$ cat config.mk
export PLATFORM = asap7
export DESIGN_NAME = uart_tx_feeder
export DESIGN_NICKNAME = d
export VERILOG_FILES = /design/src/rtl/uart_tx_feeder.sv
export SDC_FILE = /design/constraint.sdc
export NUM_CORES = 1
export LEC_CHECK = 0
export ABC_AREA = 1
export BUFFER_PORTS_ARGS = -buffer_cell BUFx2_ASAP7_75t_R
export CAP_MARGIN = 20
export CORE_UTILIZATION = 45
export CORNER = WC
export DETAILED_ROUTE_END_ITERATION = 10
export GPL_TIMING_DRIVEN = 1
export HOLD_SLACK_MARGIN = 5.0
export PLACE_DENSITY = 0.67
export SYNTH_ARGS = -nofsm -noshare
export SYNTH_HDL_FRONTEND = slang
export SYNTH_SLANG_ARGS = --single-unit
export TNS_END_PERCENT = 20
$ cat constraint.sdc
# times in ps, capacitances in fF
create_clock -name clk_i -period 600 [get_ports clk_i]
set_input_delay 90 -clock clk_i [delete_from_list [all_inputs] [get_ports clk_i]]
set_output_delay 90 -clock clk_i [all_outputs]
set_load 2 [all_outputs]
$ cat src/rtl/uart_tx_feeder.sv
// Byte FIFO and present/advance FSM feeding uart_tx so frames go out back-to-back.
// Each byte is held on tx_data_o until uart_tx signals it has taken it.
module uart_tx_feeder #(
    parameter int P_DEPTH = 16,
    parameter int P_LVL_W = $clog2(P_DEPTH) + 1
) (
    input  logic               clk_i,
    input  logic               rst_n_i,
    input  logic               wr_valid_i,
    input  logic [7:0]         wr_data_i,
    output logic               wr_ready_o,
    input  logic               flush_i,
    output logic               tx_enable_o,
    output logic [7:0]         tx_data_o,
    input  logic               tx_busy_i,
    input  logic               tx_data_sent_i,
    output logic [P_LVL_W-1:0] level_o,
    output logic               empty_o,
    output logic               full_o,
    output logic               idle_o
);

    localparam int PTR_W = $clog2(P_DEPTH);

    typedef enum logic {
        ST_IDLE,
        ST_PRESENT
    } state_t;

    state_t             state_q;
    state_t             state_d;
    logic [7:0]         mem [P_DEPTH];
    logic [PTR_W-1:0]   wr_ptr_q;
    logic [PTR_W-1:0]   rd_ptr_q;
    logic [P_LVL_W-1:0] level_q;
    logic [7:0]         tx_data_q;
    logic               sent_q;
    logic               sent_edge;
    logic               fifo_empty;
    logic               fifo_full;
    logic               do_write;
    logic               do_pop;

    assign fifo_empty = (level_q == '0);
    assign fifo_full  = (level_q == P_LVL_W'(P_DEPTH));
    assign wr_ready_o = !fifo_full && !flush_i;
    assign do_write   = wr_valid_i && wr_ready_o;

    // Only the rising edge of data_sent advances, so level or pulse styles both count once.
    assign sent_edge  = tx_data_sent_i && !sent_q;

    always_comb begin
        state_d = state_q;
        do_pop  = 1'b0;
        if (flush_i) begin
            state_d = ST_IDLE;
        end else begin
            case (state_q)
                ST_IDLE: begin
                    if (!fifo_empty) begin
                        do_pop  = 1'b1;
                        state_d = ST_PRESENT;
                    end
                end
                ST_PRESENT: begin
                    if (sent_edge) begin
                        if (!fifo_empty) begin
                            do_pop = 1'b1;
                        end else begin
                            state_d = ST_IDLE;
                        end
                    end
                end
                default: state_d = ST_IDLE;
            endcase
        end
    end

    always_ff @(posedge clk_i or negedge rst_n_i) begin
        if (!rst_n_i) begin
            state_q <= ST_IDLE;
            sent_q  <= 1'b0;
        end else begin
            state_q <= state_d;
            sent_q  <= tx_data_sent_i;
        end
    end

    always_ff @(posedge clk_i or negedge rst_n_i) begin
        if (!rst_n_i) begin
            wr_ptr_q <= '0;
            rd_ptr_q <= '0;
            level_q  <= '0;
        end else if (flush_i) begin
            wr_ptr_q <= '0;
            rd_ptr_q <= '0;
            level_q  <= '0;
        end else begin
            if (do_write) begin
                wr_ptr_q <= wr_ptr_q + PTR_W'(1);
            end
            if (do_pop) begin
                rd_ptr_q <= rd_ptr_q + PTR_W'(1);
            end
            case ({do_write, do_pop})
                2'b10:   level_q <= level_q + P_LVL_W'(1);
                2'b01:   level_q <= level_q - P_LVL_W'(1);
                default: level_q <= level_q;
            endcase
        end
    end

    // Storage array carries no reset; only occupied entries are ever read.
    always_ff @(posedge clk_i) begin
        if (do_write) begin
            mem[wr_ptr_q] <= wr_data_i;
        end
    end

    always_ff @(posedge clk_i or negedge rst_n_i) begin
        if (!rst_n_i) begin
            tx_data_q <= 8'h00;
        end else if (do_pop) begin
            tx_data_q <= mem[rd_ptr_q];
        end
    end

    assign tx_enable_o = (state_q == ST_PRESENT);
    assign tx_data_o   = tx_data_q;
    assign level_o     = level_q;
    assign empty_o     = fifo_empty;
    assign full_o      = fifo_full;
    assign idle_o      = fifo_empty && (state_q == ST_IDLE) && !tx_busy_i;

endmodule

; After elaboration in Yosys (flattened, before gate mapping)
; Memories as Yosys holds them, arrays and structs flattened. A register that Yosys moved wholly into a read port is not among the register bits.
; Index checks and enable logic that the tools add are counted.
[totals]
regBits = 15
mem_bits_rw = 128
input_bits = 14
out_inout_bits = 18
elab_cells = 43
n_memories = 1
[memory_table]
columns = name, words, word_bits, rd, rd_clocked_by_memory_dff, wr, line_no
row1 = mem, 16, 8, 1, 1, 1, 32  ; logic [7:0] mem [P_DEPTH];
[op_classes]
addsub = 4
eq_ne = 3
muxes = 15
bitwise_logic = 1
n_reduce_logical = 14
[ops]
columns = operator, count
row1 = two-way mux 4 bit, 4
row2 = case mux 5 bit (2 select lines), 1
row3 = "adder 4 x 1 -> 4 bit, second input constant", 2
row4 = two-way mux 1 bit, 7
row5 = "adder 5 x 1 -> 5 bit, second input constant", 1
row6 = "== test 5 bit, second input constant", 1
row7 = logical AND 1 bit, 5
row8 = zero test 1 bit, 5
row9 = zero test 5 bit, 1
row10 = two-way mux 5 bit, 1
row11 = "subtractor 5 x 1 -> 5 bit, second input constant", 1
row12 = case mux 1 bit (2 select lines), 2
row13 = nonzero test 2 bit, 2
row14 = nonzero test 3 bit, 1
row15 = "== test 2 x 1 -> 1 bit, second input constant", 1
row16 = "== test 2 bit, second input constant", 1
row17 = NOT 1 bit, 1

; Longest topological paths before layout
; Gate-level depths: netlist of run 1.
[depth]
ltp_word = 8
mapped_depth = 12
ltp_nobuf = 11

; Least setup slack after synthesis of run 1
; OpenSTA, ideal clock, no wires.
[synth_timing]
path_type = flip-flop to flip-flop
from = register level_q[0] (netlist: level_o[0])
to = register level_q[3] (netlist: level_o[3])
setup_ps = 41.6
arrival_time_ps = 560.6
t_required_ps = 558.4
path_slack_ps = -2.2
path_stages_with_launch = 12
path_buffers = 1
period_less_slack_ps = 602.2
cell_sequence = DFFASRHQNx1 > NAND2x2 > NOR2x2 > AOI21x1 > NAND2x2 > BUFx6f > NAND2x2 > FAx1 > FAx1 > XOR2x2 > XOR2x2 > OAI22x1
[synth_between]
elab_cells_between_ends = 16
cone_classes = add/sub (2) / eq/ne (3) / mux (6) / reduce/logical (5)
[synth_lines]
columns = item, line_no
row1 = "start, declared", 35  ; logic [P_LVL_W-1:0] level_q;
row2 = "start signal, assigned", 106  ; 2'b10: level_q <= level_q + P_LVL_W'(1);
row3 = "start signal, assigned", 107  ; 2'b01: level_q <= level_q - P_LVL_W'(1);
row4 = "start signal, assigned", 108  ; default: level_q <= level_q;
row5 = == test 5 bit (*), 45  ; assign fifo_full = (level_q == P_LVL_W'(P_DEPTH));
row6 = zero test 1 bit (*), 46  ; assign wr_ready_o = !fifo_full && !flush_i;
row7 = logical AND 1 bit (*), 46
row8 = via wr_ready_o, 11  ; output logic wr_ready_o,
row9 = logical AND 1 bit (*), 47  ; assign do_write = wr_valid_i && wr_ready_o;
row10 = == test 2 x 1 -> 1 bit / == test 2 bit (equally long branches), 105  ; case ({do_write, do_pop})
row11 = case mux 5 bit (2 select lines), 105
row12 = two-way mux 5 bit, 94  ; end else if (flush_i) begin
; The timed path passes the listed nets; every way through them passes the cells marked *.
; A chain may end at the register's enable or synchronous reset.

; Final worst setup path of run 1
[layout_timing]
from = register level_q[2] (netlist: level_o[2])
to = register level_q[3] (netlist: level_o[3])
[layout_between]
elab_chain_cells = 8
elab_cells_between_ends = 16
cone_classes = add/sub (2) / eq/ne (3) / mux (6) / reduce/logical (5)
[layout_rtl]
columns = item, line_no
row1 = zero test 5 bit, 44  ; assign fifo_empty = (level_q == '0);
row2 = two-way mux 1 bit, "60, 67"
row3 = two-way mux 1 bit, 66  ; if (sent_edge) begin
row4 = case mux 1 bit (2 select lines), 58  ; case (state_q)
row5 = two-way mux 1 bit, 55  ; if (flush_i) begin
row6 = == test 2 x 1 -> 1 bit / == test 2 bit (equally long branches), 105
row7 = case mux 5 bit (2 select lines), 105
row8 = two-way mux 5 bit, 94
; Parallel ways exist; a longest one is shown, timed or not.

==> results of run 1 <==
## per-stage QoR
step                      util [%]  power [mW]  setup slack (ps)  hold slack (ps)  instance area, um^2
after floorplan                  -       0.593              1.73             61.8                  118
after global placement        46.4       0.634              47.9             89.2                  119
after detailed placement      46.4       0.636              43.5             90.2                  119
after CTS                     49.3       0.903              44.3             6.42                  126
after global routing          49.3       0.929              24.2             5.19                  126
final                         49.3       0.899              46.0             9.73                  126
## power by group
group	internal, mW	switching (mW)	leakage, nW
Combinational	0.143	0.175	989
Sequential	0.294	0.0152	410
Clock	0.178	0.0916	139
Total	0.616	0.282	1540
## flip-flops by register name, summed over array words and instances (netlist names)
name and count:
sent_q 1, level_o 5, tx_data_o 8, wr_ptr_q 4
tx_enable_o 1, rd_ptr_q 4, mem 128
## layer usage
layer  GRT usage, %  vias up  wire length (um)
M7                0        -                 0
M6                0        0                 0
M5             1.78        0                31
M4             2.12       32               174
M3             17.2      305              1090
M2             21.1     4203               935
M1                -     2997                 -
## cells in the final DEF (no fill, tap or decap), drive strengths merged, types with 9 or more instances in the layout
master | synthesis | layout
BUF | 75 | 104
AOI21 | 11 | 11
DFFASRHQN | 23 | 23
NAND2 | 105 | 105
TIEHI | 1 | 23
NOR2 | 48 | 48
OA21 | 105 | 105
OR3 | 9 | 9
OAI21 | 150 | 150
AO21 | 72 | 72
INV | 151 | 155
DFFHQN | 128 | 128
## final timing paths
path / startpoint / cells past startpoint / slack (ps) / end
min in group clk_i: wr_data_i[7] / 2 / 12 / mem[3][7]
max in group asynchronous: rst_n_i / 2 / 540 / level_o[0]
hold / removal: rst_n_i / 2 / 10 / tx_data_o[1]
hold reg to reg: mem[5][3] / 3 / 89 / mem[5][3]
setup / recovery: level_o[2] / 9 / 46 / level_o[3]
setup reg to reg: level_o[2] / 9 / 46 / level_o[3]
## cell type report
class                           instances  area, um^2  share of cell area [%]
Sequential cell                       151        46.0                    36.5
Clock inverter                          4       0.350                   0.278
Clock buffer                           28        6.37                    5.05
Tie cell                               23        1.01                   0.798
Inverter                              151        6.66                    5.29
Multi-Input combinational cell        538        56.2                    44.6
Tap cell                              118        3.44                    2.73
Timing Repair Buffer                   76        5.96                    4.73
## kinds of logic (layout without fill, tap and decap cells)
group / Yosys count / count (layout) / synth area share, %
adder cells (fa/ha/maj): 2 / 2 / 0.349
buffers and inverters: 226 / 259 / 12.4
AO/OA/AOI/OAI: 352 / 352 / 32.7
XOR/XNOR: 3 / 3 / 0.412
AND/OR/NAND/NOR: 181 / 181 / 14.6
other: 1 / 23 / 0.0374
flip-flops: 151 / 151 / 39.4
## timing repair
action | in CTS | in global routing
setup endpoints to repair | 0 | 0
hold buffers | 9 | 1
hold endpoints to repair | 35 | 2
==> results.py, run 1 <==
metrics = {
    "global_routing": {
        "grt_usage_pct": 8.65,
        "first_global_vias": 6648,
        "grt_first_pass_wirelength_um": 3540,
        "grt_max_degree": 74,
        "grt-ovfl-total": 0,
    },
    "critical_path": {
        "critical_path_buf_inv_count": 0,
        "cpPeakStageDelay_ps": 116,
        "cp_top_family": "simple AND/OR/NAND/NOR gates",
        "slowest_stage": "DFFASRHQNx1",
        "crit_chain": "NAND2x2 > NOR3x1 > NOR2x1 > NAND2x2 > FAx1 > FAx1 > XOR2x2 > XOR2x2 > OAI22x1",
        "crit_required_ps": 697,
        "crit_path_end_kind": "flip-flop",
        "critical_path_class": "flip-flop to flip-flop",
        "setup.worst_path.start_class": "flip-flop",
        "crit_fanout": 6,
        "arrival_ps": 651,
    },
    "drt": {
        "route.final.wire_length_um": 2230,
        "drtIter0Drc": 104,
        "vias": 7537,
        "drc": 0,
        "vias_per_cell": 6.92,
        "antenna_left": 0,
        "routedWlPerCell_um": 2.05,
        "dr.pass1.iters": 4,
    },
    "die": {
        "die_area_um2": 328,
        "core_um2": 255,
        "die_w_um": 18.1,
        "num_io_pins": 32,
        "rows": 59,
        "fp.dieH_um": 18.1,
        "start_util_pct": 45.7,
    },
    "synthesis": {
        "ys.flop_type": "DFFHQNx1",
        "synth_cell_types": 32,
        "yosysWarnings": 1,
        "synth_cells": 916,
        "ys_seq_area_share_pct": 39.4,
        "ys_async_sr_fraction_pct": 15.2,
        "yosys.area.top_type": "DFFHQNx1",
        "synthTopCellsByArea": "DFFHQNx1, OAI21x1, OA21x2",
        "syn_area_um2": 117,
        "synth_top_area_share_pct": 31.9,
        "synthTopCellsByCount": "INVx1, OAI21x1, DFFHQNx1",
        "ys_ff_latch": 151,
        "avgSynthCellArea_um2": 0.128,
    },
    "clock_network": {
        "cts.sinks": 151,
        "cts_tree": "built",
        "cts_root_buf": "BUFx4",
        "cts_resized": 0,
        "cts_buffer_depth": 2,
        "htreeDepth": 4,
        "cts_buffers": 17,
        "clk_latency_ps": 126,
        "cts_setup_buffers": 0,
        "clk_pin_slew_ps": 25,
    },
    "final_layout": {
        "n_fill_cell": 1281,
        "nets": 974,
        "final_cells": 1089,
        "syn2layout_area_growth_pct": 7.91,
        "drive_above_1_share_pct": 24.7,
        "antenna_cells": 0,
    },
    "power": {
        "power_density_nw_per_um2": 7130,
        "vdd_drop_max_mv": 3.32,
        "p_leak_nw": 1540,
    },
    "hold_path": {
        "hp-class": "input port to async pin",
    },
    "timing": {
        "drv_slew": 0,
        "timing.fmax_mhz": 1810,
        "worstMarginPinSlew_ps": 252,
        "period_needed_ps": 554,
        "skew_ps": 8.57,
        "hold_violations": 0,
        "relSlewSlack_pct": 21.3,
        "rsz0062_at_grt": "false",
        "finalSetupTns_ps": 0,
        "fin_crit_sh_pct": 92.3,
        "setup_violations": 0,
    },
    "placed_design": {
        "place_inst": 1047,
        "gp_congestion": 0.567,
        "dpl.hpwl_um": 1500,
        "io_buffer_count": 31,
    },
    "flow_run": {
        "drv_cap": 0,
    },
    "run_status": {
        "outcome": "completed",
    },
}
(Power assumes the default switching activity.)
==> run 2, diff against run 1 <==
--- a/config.mk
+++ b/config.mk
@@ -13,7 +13,7 @@
 export DETAILED_ROUTE_END_ITERATION = 10
 export GPL_TIMING_DRIVEN = 1
 export HOLD_SLACK_MARGIN = 5.0
-export PLACE_DENSITY = 0.67
+export PLACE_DENSITY = 0.66
 export SYNTH_ARGS = -nofsm -noshare
 export SYNTH_HDL_FRONTEND = slang
 export SYNTH_SLANG_ARGS = --single-unit
==> run 2 against run 1 <==
  * Routed wire length is 0.72% higher
  * Fmax about the same
  * Largest cell class unchanged
  * Non-clock buffer count shrank 1
  * Flip-flop and latch count stayed put
  * Clock-buffer cell count decreased by 3
  * Total power increased by 0.79%
  * Utilization hardly changed
  * Critical endpoint unchanged
  * Clock power grew 4%
  * Combinational power hardly changed
==> results.py, run 2 (synthesis results as in run 1) <==
metrics = {
    "drt": {
        "dr.pass1.iters": 4,
        "drc": 0,
        "route.final.wire_length_um": 2250,
        "wl_m4_um": 188,
        "vias": 7564,
        "vias_per_cell": 6.95,
        "drt-m2-wl_um": 930,
        "antenna_left": 0,
        "wl_m3_um": 1100,
        "routedWlPerCell_um": 2.07,
        "drtIter0Drc": 142,
    },
    "final_layout": {
        "antenna_cells": 0,
        "largest_reg_flops": 128,
        "n_fill_cell": 1281,
        "syn2layout_area_growth_pct": 7.85,
        "nets": 973,
        "layout_commonest_cell": "OAI21x1",
        "final_core_util_pct": 49.3,
        "drive_above_1_share_pct": 24.6,
        "final_cell_mix": "OAI21x1, INVx1, DFFHQNx1, OA21x2, NAND2x1",
        "top_register": "mem",
    },
    "clock_network": {
        "cts_tree": "built",
        "cts.sinks": 151,
        "htreeDepth": 4,
        "clk_pin_slew_ps": 24,
        "cts_resized": 0,
        "cts_buffer_depth": 2,
        "cts_buffers": 17,
        "cts_root_buf": "BUFx4",
        "clk_latency_ps": 126,
    },
    "critical_path": {
        "startpoint": "level_o[2]",
        "crit_chain": "NAND2x2 > NOR3x1 > NOR2x1 > NAND2x2 > FAx1 > FAx1 > XOR2x2 > XOR2x2 > OAI22x1",
        "crit_fanout": 6,
        "crit_path_end_kind": "flip-flop",
        "cp_top_family": "simple AND/OR/NAND/NOR gates",
        "arrival_ps": 650,
        "cpPeakStageDelay_ps": 116,
        "critical_path_buf_inv_count": 0,
        "slowest_stage": "DFFASRHQNx1",
        "critical_path_class": "flip-flop to flip-flop",
        "r2r-end": "level_o[3]",
        "rr_startpoint": "level_o[2]",
        "setup.worst_path.start_class": "flip-flop",
        "crit_required_ps": 697,
        "reg2reg_depth": 9,
        "r2r_setup_slack_ps": 46,
        "cp-endpoint": "level_o[3]",
        "crit_cells": 9,
    },
    "power": {
        "power_density_nw_per_um2": 7190,
        "switching_share_pct": 31.5,
        "power.switching_uw": 285,
        "seq_power_share_pct": 34.1,
        "p_leak_nw": 1530,
        "p_int_uw": 619,
        "combinationalPowerShare_pct": 35.0,
        "power.share.clock_pct": 30.9,
        "vdd_drop_max_mv": 3.40,
    },
    "global_routing": {
        "first_global_vias": 6510,
        "grt_usage_pct": 8.60,
        "grt_max_degree": 74,
        "grt-ovfl-total": 0,
        "grt_first_pass_wirelength_um": 3480,
    },
    "die": {
        "core_um2": 255,
        "die_w_um": 18.1,
        "rows": 59,
        "start_util_pct": 45.7,
        "fp.dieH_um": 18.1,
        "num_io_pins": 32,
        "die_area_um2": 328,
    },
    "timing": {
        "finalSetupTns_ps": 0,
        "timing.fmax_mhz": 1810,
        "skew_ps": 7.92,
        "whs_ps": 13.7,
        "period_needed_ps": 554,
        "rsz0062_at_grt": "false",
        "fin_crit_sh_pct": 92.3,
        "hold_violations": 0,
        "drv_slew": 0,
        "relSlewSlack_pct": 18.7,
        "worstMarginPinSlew_ps": 260,
        "setup_violations": 0,
    },
    "run_status": {
        "outcome": "completed",
    },
    "placed_design": {
        "dpl.hpwl_um": 1480,
        "io_buffer_count": 31,
        "gp_congestion": 0.557,
    },
    "hold_path": {
        "hp-class": "input port to async pin",
    },
    "flow_run": {
        "drv_cap": 0,
    },
}
run 2: changes by cell type in the layout (fill, tap and decap cells not counted):
cell    delta
INVx3      +1
BUFx24     +2
BUFx2      -1
INVx5      -1
BUFx6f     -4
INVx6      +3
BUFx8      -2
BUFx3      +4
BUFx10     -3
run 2: final cells by class:
| cell class | count | area [um^2] | share of cell area, % |
|---|---|---|---|
| multi-input cells | 538 | 56.2 | 44.6 |
| well taps | 118 | 3.44 | 2.73 |
| flip-flops and latches | 151 | 46.0 | 36.5 |
| tie cells | 23 | 1.01 | 0.798 |
| clock inverters | 7 | 0.671 | 0.532 |
| repair buffers | 75 | 5.66 | 4.49 |
| inverters | 151 | 6.66 | 5.29 |
| clock buffers | 25 | 6.28 | 4.99 |
run 2: power by group through the flow:
stage	logic [mW]	registers [mW]	clock network [mW]
6_report	0.317	0.309	0.280
3_3_place_gp	0.315	0.316	0
3_5_place_dp	0.316	0.317	0
2_1_floorplan	0.275	0.317	0
4_1_cts	0.318	0.309	0.282
5_1_grt	0.335	0.311	0.290
run 2: what timing repair did:
action	CTS	global route
endpoints found under the hold margin	27	12
setup buffers	0	0
hold buffers	5	6
run 2: metal layers:
layer  vias to the layer above  share of wire [%]  global-route usage, %
M2                        4204                 41                   21.0
M6                           0                  0                      0
M3                         329                 49                   17.2
M7                           -                  0                      0
M5                           0                1.3                   1.59
M1                        2995                  -                      -
M4                          36                8.4                   2.19
run 2: worst min-delay path by stage:
stage | start | end | slack, ps | cells past startpoint
after global placement | mem[5][6] | mem[5][6] | 89 | 3
after CTS | wr_data_i[2] | mem[15][2] | 6 | 2
after global routing | tx_data_sent_i | sent_q | 13 | 3
after detailed placement | mem[5][6] | mem[5][6] | 90 | 3
final | rst_n_i | tx_data_o[6] | 14 | 2
after floorplan | rst_n_i | level_o[0] | 62 | 0
run 2: per-stage QoR:
| step | worst slack [ps] | instances | total power, mW | area [um^2] |
|---|---|---|---|---|
| floorplan | 1.73 | 938 | 0.593 | 118 |
| global placement | 46.5 | 1045 | 0.632 | 118 |
| detailed placement | 41.3 | 1045 | 0.633 | 118 |
| CTS | 42.6 | 1082 | 0.909 | 126 |
| global route | 23.7 | 1088 | 0.935 | 126 |
| finish | 46.5 | 1088 | 0.906 | 126 |
run 2: worst register-to-register path: stages, from the launching register on:
cell and delay (ps):
DFFASRHQNx1 116, NAND2x2 47, NOR3x1 40, NOR2x1 41
NAND2x2 35, FAx1 70, FAx1 51, XOR2x2 62
XOR2x2 42, OAI22x1 20
==> run 3, diff against run 2 <==
--- a/config.mk
+++ b/config.mk
@@ -13,7 +13,7 @@
 export DETAILED_ROUTE_END_ITERATION = 10
 export GPL_TIMING_DRIVEN = 1
 export HOLD_SLACK_MARGIN = 5.0
-export PLACE_DENSITY = 0.66
+export PLACE_DENSITY = 0.63
 export SYNTH_ARGS = -nofsm -noshare
 export SYNTH_HDL_FRONTEND = slang
 export SYNTH_SLANG_ARGS = --single-unit
==> constraint.sdc (replaced) <==
# times in ps, capacitances in fF
create_clock -name clk_i -period 620 [get_ports clk_i]
set_input_delay 93 -clock clk_i [delete_from_list [all_inputs] [get_ports clk_i]]
set_output_delay 93 -clock clk_i [all_outputs]
set_load 2 [all_outputs]
==> run 3 against run 2 <==
  * Routed wire length rose by 2.0%
  * Non-clock buffer count fell by 1
  * Clock skew rose by 3.1 ps
  * Register-to-register slack improved by 2 ps
  * Highest routed layer unchanged
  * Critical path depth did not move
  * Critical path type unchanged
  * Sequential share of layout area rose by 0.49 points
==> results.py, run 3 (synthesis results as in run 1) <==
metrics = {
    "final_layout": {
        "layout_commonest_cell": "OAI21x1",
        "largest_reg_flops": 128,
        "area.sequential_um2": 46.0,
        "nets": 972,
        "top_register": "mem",
        "drive_above_1_share_pct": 24.6,
        "final_cell_mix": "OAI21x1, INVx1, DFFHQNx1, OA21x2, NAND2x1",
        "antenna_cells": 0,
        "multi_input_area_um2": 56.2,
        "n_fill_cell": 1356,
        "final_cells": 1087,
        "syn2layout_area_growth_pct": 6.41,
    },
    "placed_design": {
        "place_ws_ps": 44.8,
        "place_inst": 1047,
        "dpl.hpwl_um": 1540,
        "io_buffer_count": 31,
        "gp_congestion": 0.550,
    },
    "timing": {
        "worstMarginPinSlew_ps": 257,
        "whs_ps": 11.5,
        "finalWorstSetupSlack_ps": 48.4,
        "relSlewSlack_pct": 19.7,
        "skew_ps": 11.0,
        "period_needed_ps": 572,
        "rsz0062_at_grt": "false",
        "finalSetupTns_ps": 0,
        "setup_violations": 0,
        "drv_slew": 0,
        "timing.fmax_mhz": 1750,
        "hold_violations": 0,
        "fin_crit_sh_pct": 92.2,
    },
    "clock_network": {
        "cts_tree": "built",
        "cts_setup_buffers": 0,
        "clk_pin_slew_ps": 24,
        "clk_latency_ps": 127,
        "cts_resized": 0,
        "htreeDepth": 4,
        "cts.sinks": 151,
        "cts_buffer_depth": 2,
        "cts_buffers": 17,
        "cts_root_buf": "BUFx4",
    },
    "power": {
        "vdd_drop_max_mv": 4.31,
        "p_leak_nw": 1500,
        "finalPower_uw": 817,
        "power_density_nw_per_um2": 6570,
    },
    "critical_path": {
        "startpoint": "level_o[3]",
        "crit_path_end_kind": "flip-flop",
        "rr_startpoint": "level_o[3]",
        "r2r_setup_slack_ps": 48,
        "critical_path_class": "flip-flop to flip-flop",
        "crit_required_ps": 716,
        "r2r-end": "level_o[3]",
        "critical_path_buf_inv_count": 0,
        "cpPeakStageDelay_ps": 124,
        "slowest_stage": "DFFASRHQNx1",
        "crit_fanout": 6,
        "setup.worst_path.start_class": "flip-flop",
        "cp_top_family": "simple AND/OR/NAND/NOR gates",
        "crit_chain": "NAND2x2 > NOR3x1 > NOR2x1 > NAND2x2 > FAx1 > FAx1 > XOR2x2 > XOR2x2 > OAI22x1",
        "cp-endpoint": "level_o[3]",
        "crit_cells": 9,
        "reg2reg_depth": 9,
        "arrival_ps": 667,
    },
    "drt": {
        "routedWlPerCell_um": 2.11,
        "dr.pass1.iters": 3,
        "vias": 7463,
        "vias_per_cell": 6.87,
        "drtIter0Drc": 159,
        "antenna_left": 0,
        "drc": 0,
        "routed.top_layer": "M5",
        "drt-m2-wl_um": 990,
        "wl_m3_um": 1120,
        "wl_m4_um": 153,
        "route.final.wire_length_um": 2300,
    },
    "flow_run": {
        "drv_cap": 0,
    },
    "global_routing": {
        "grt_first_pass_wirelength_um": 3600,
        "grt_usage_pct": 8.85,
        "grt-ovfl-total": 0,
        "grt_max_degree": 74,
        "first_global_vias": 6672,
    },
    "die": {
        "die_area_um2": 328,
        "start_util_pct": 45.7,
        "num_io_pins": 32,
        "die_w_um": 18.1,
        "core_um2": 255,
        "fp.dieH_um": 18.1,
        "rows": 59,
    },
    "run_status": {
        "outcome": "completed",
    },
    "hold_path": {
        "hp-class": "input port to flip-flop",
    },
}
## run 3: cell count changes in the layout (fill, tap and decap cells not counted), sizes merged
cell  before  now
INV      158  157
## run 3: worst min path at each step
stage	from	endpoint	slack, ps	depth (start not counted)
floorplan	rst_n_i	level_o[0]	65	0
global placement	mem[5][6]	mem[5][6]	90	3
detailed placement	mem[5][1]	mem[5][1]	90	3
CTS	wr_data_i[1]	mem[15][1]	8	2
global route	wr_data_i[5]	mem[15][5]	6	2
finish	wr_data_i[5]	mem[15][5]	11	2
## run 3: area by class of cell
cell class	count	share of cell area (%)
Clock buffer	26	3.78
Clock inverter	6	0.375
Inverter	151	5.36
Multi-Input combinational cell	538	45.2
Sequential cell	151	37.0
Tap cell	118	2.77
Tie cell	23	0.809
Timing Repair Buffer	74	4.64
## run 3: through the flow
step | utilization, % | instance area, um^2
final | 48.7 | 124
after global routing | 48.7 | 124
after CTS | 48.5 | 124
after detailed placement | 46.4 | 119
after global placement | 46.4 | 119
after floorplan | - | 118
## run 3: where the power goes
part	leakage, nW	switching [mW]	internal, mW
Combinational	985	0.168	0.138
Sequential	410	0.0152	0.284
Clock	101	0.0868	0.123
Total	1500	0.270	0.546
## run 3: per-layer routing
metal	vias to the layer above	GRT usage [%]
M7	-	0
M6	0	0
M5	0	1.57
M4	26	2.13
M3	279	17.5
M2	4165	21.9
M1	2993	-
## run 3: timing repair
action                                  CTS  global route
endpoints found under the hold margin    24             8
hold buffers                              3             5
endpoints found under the setup margin    0             0
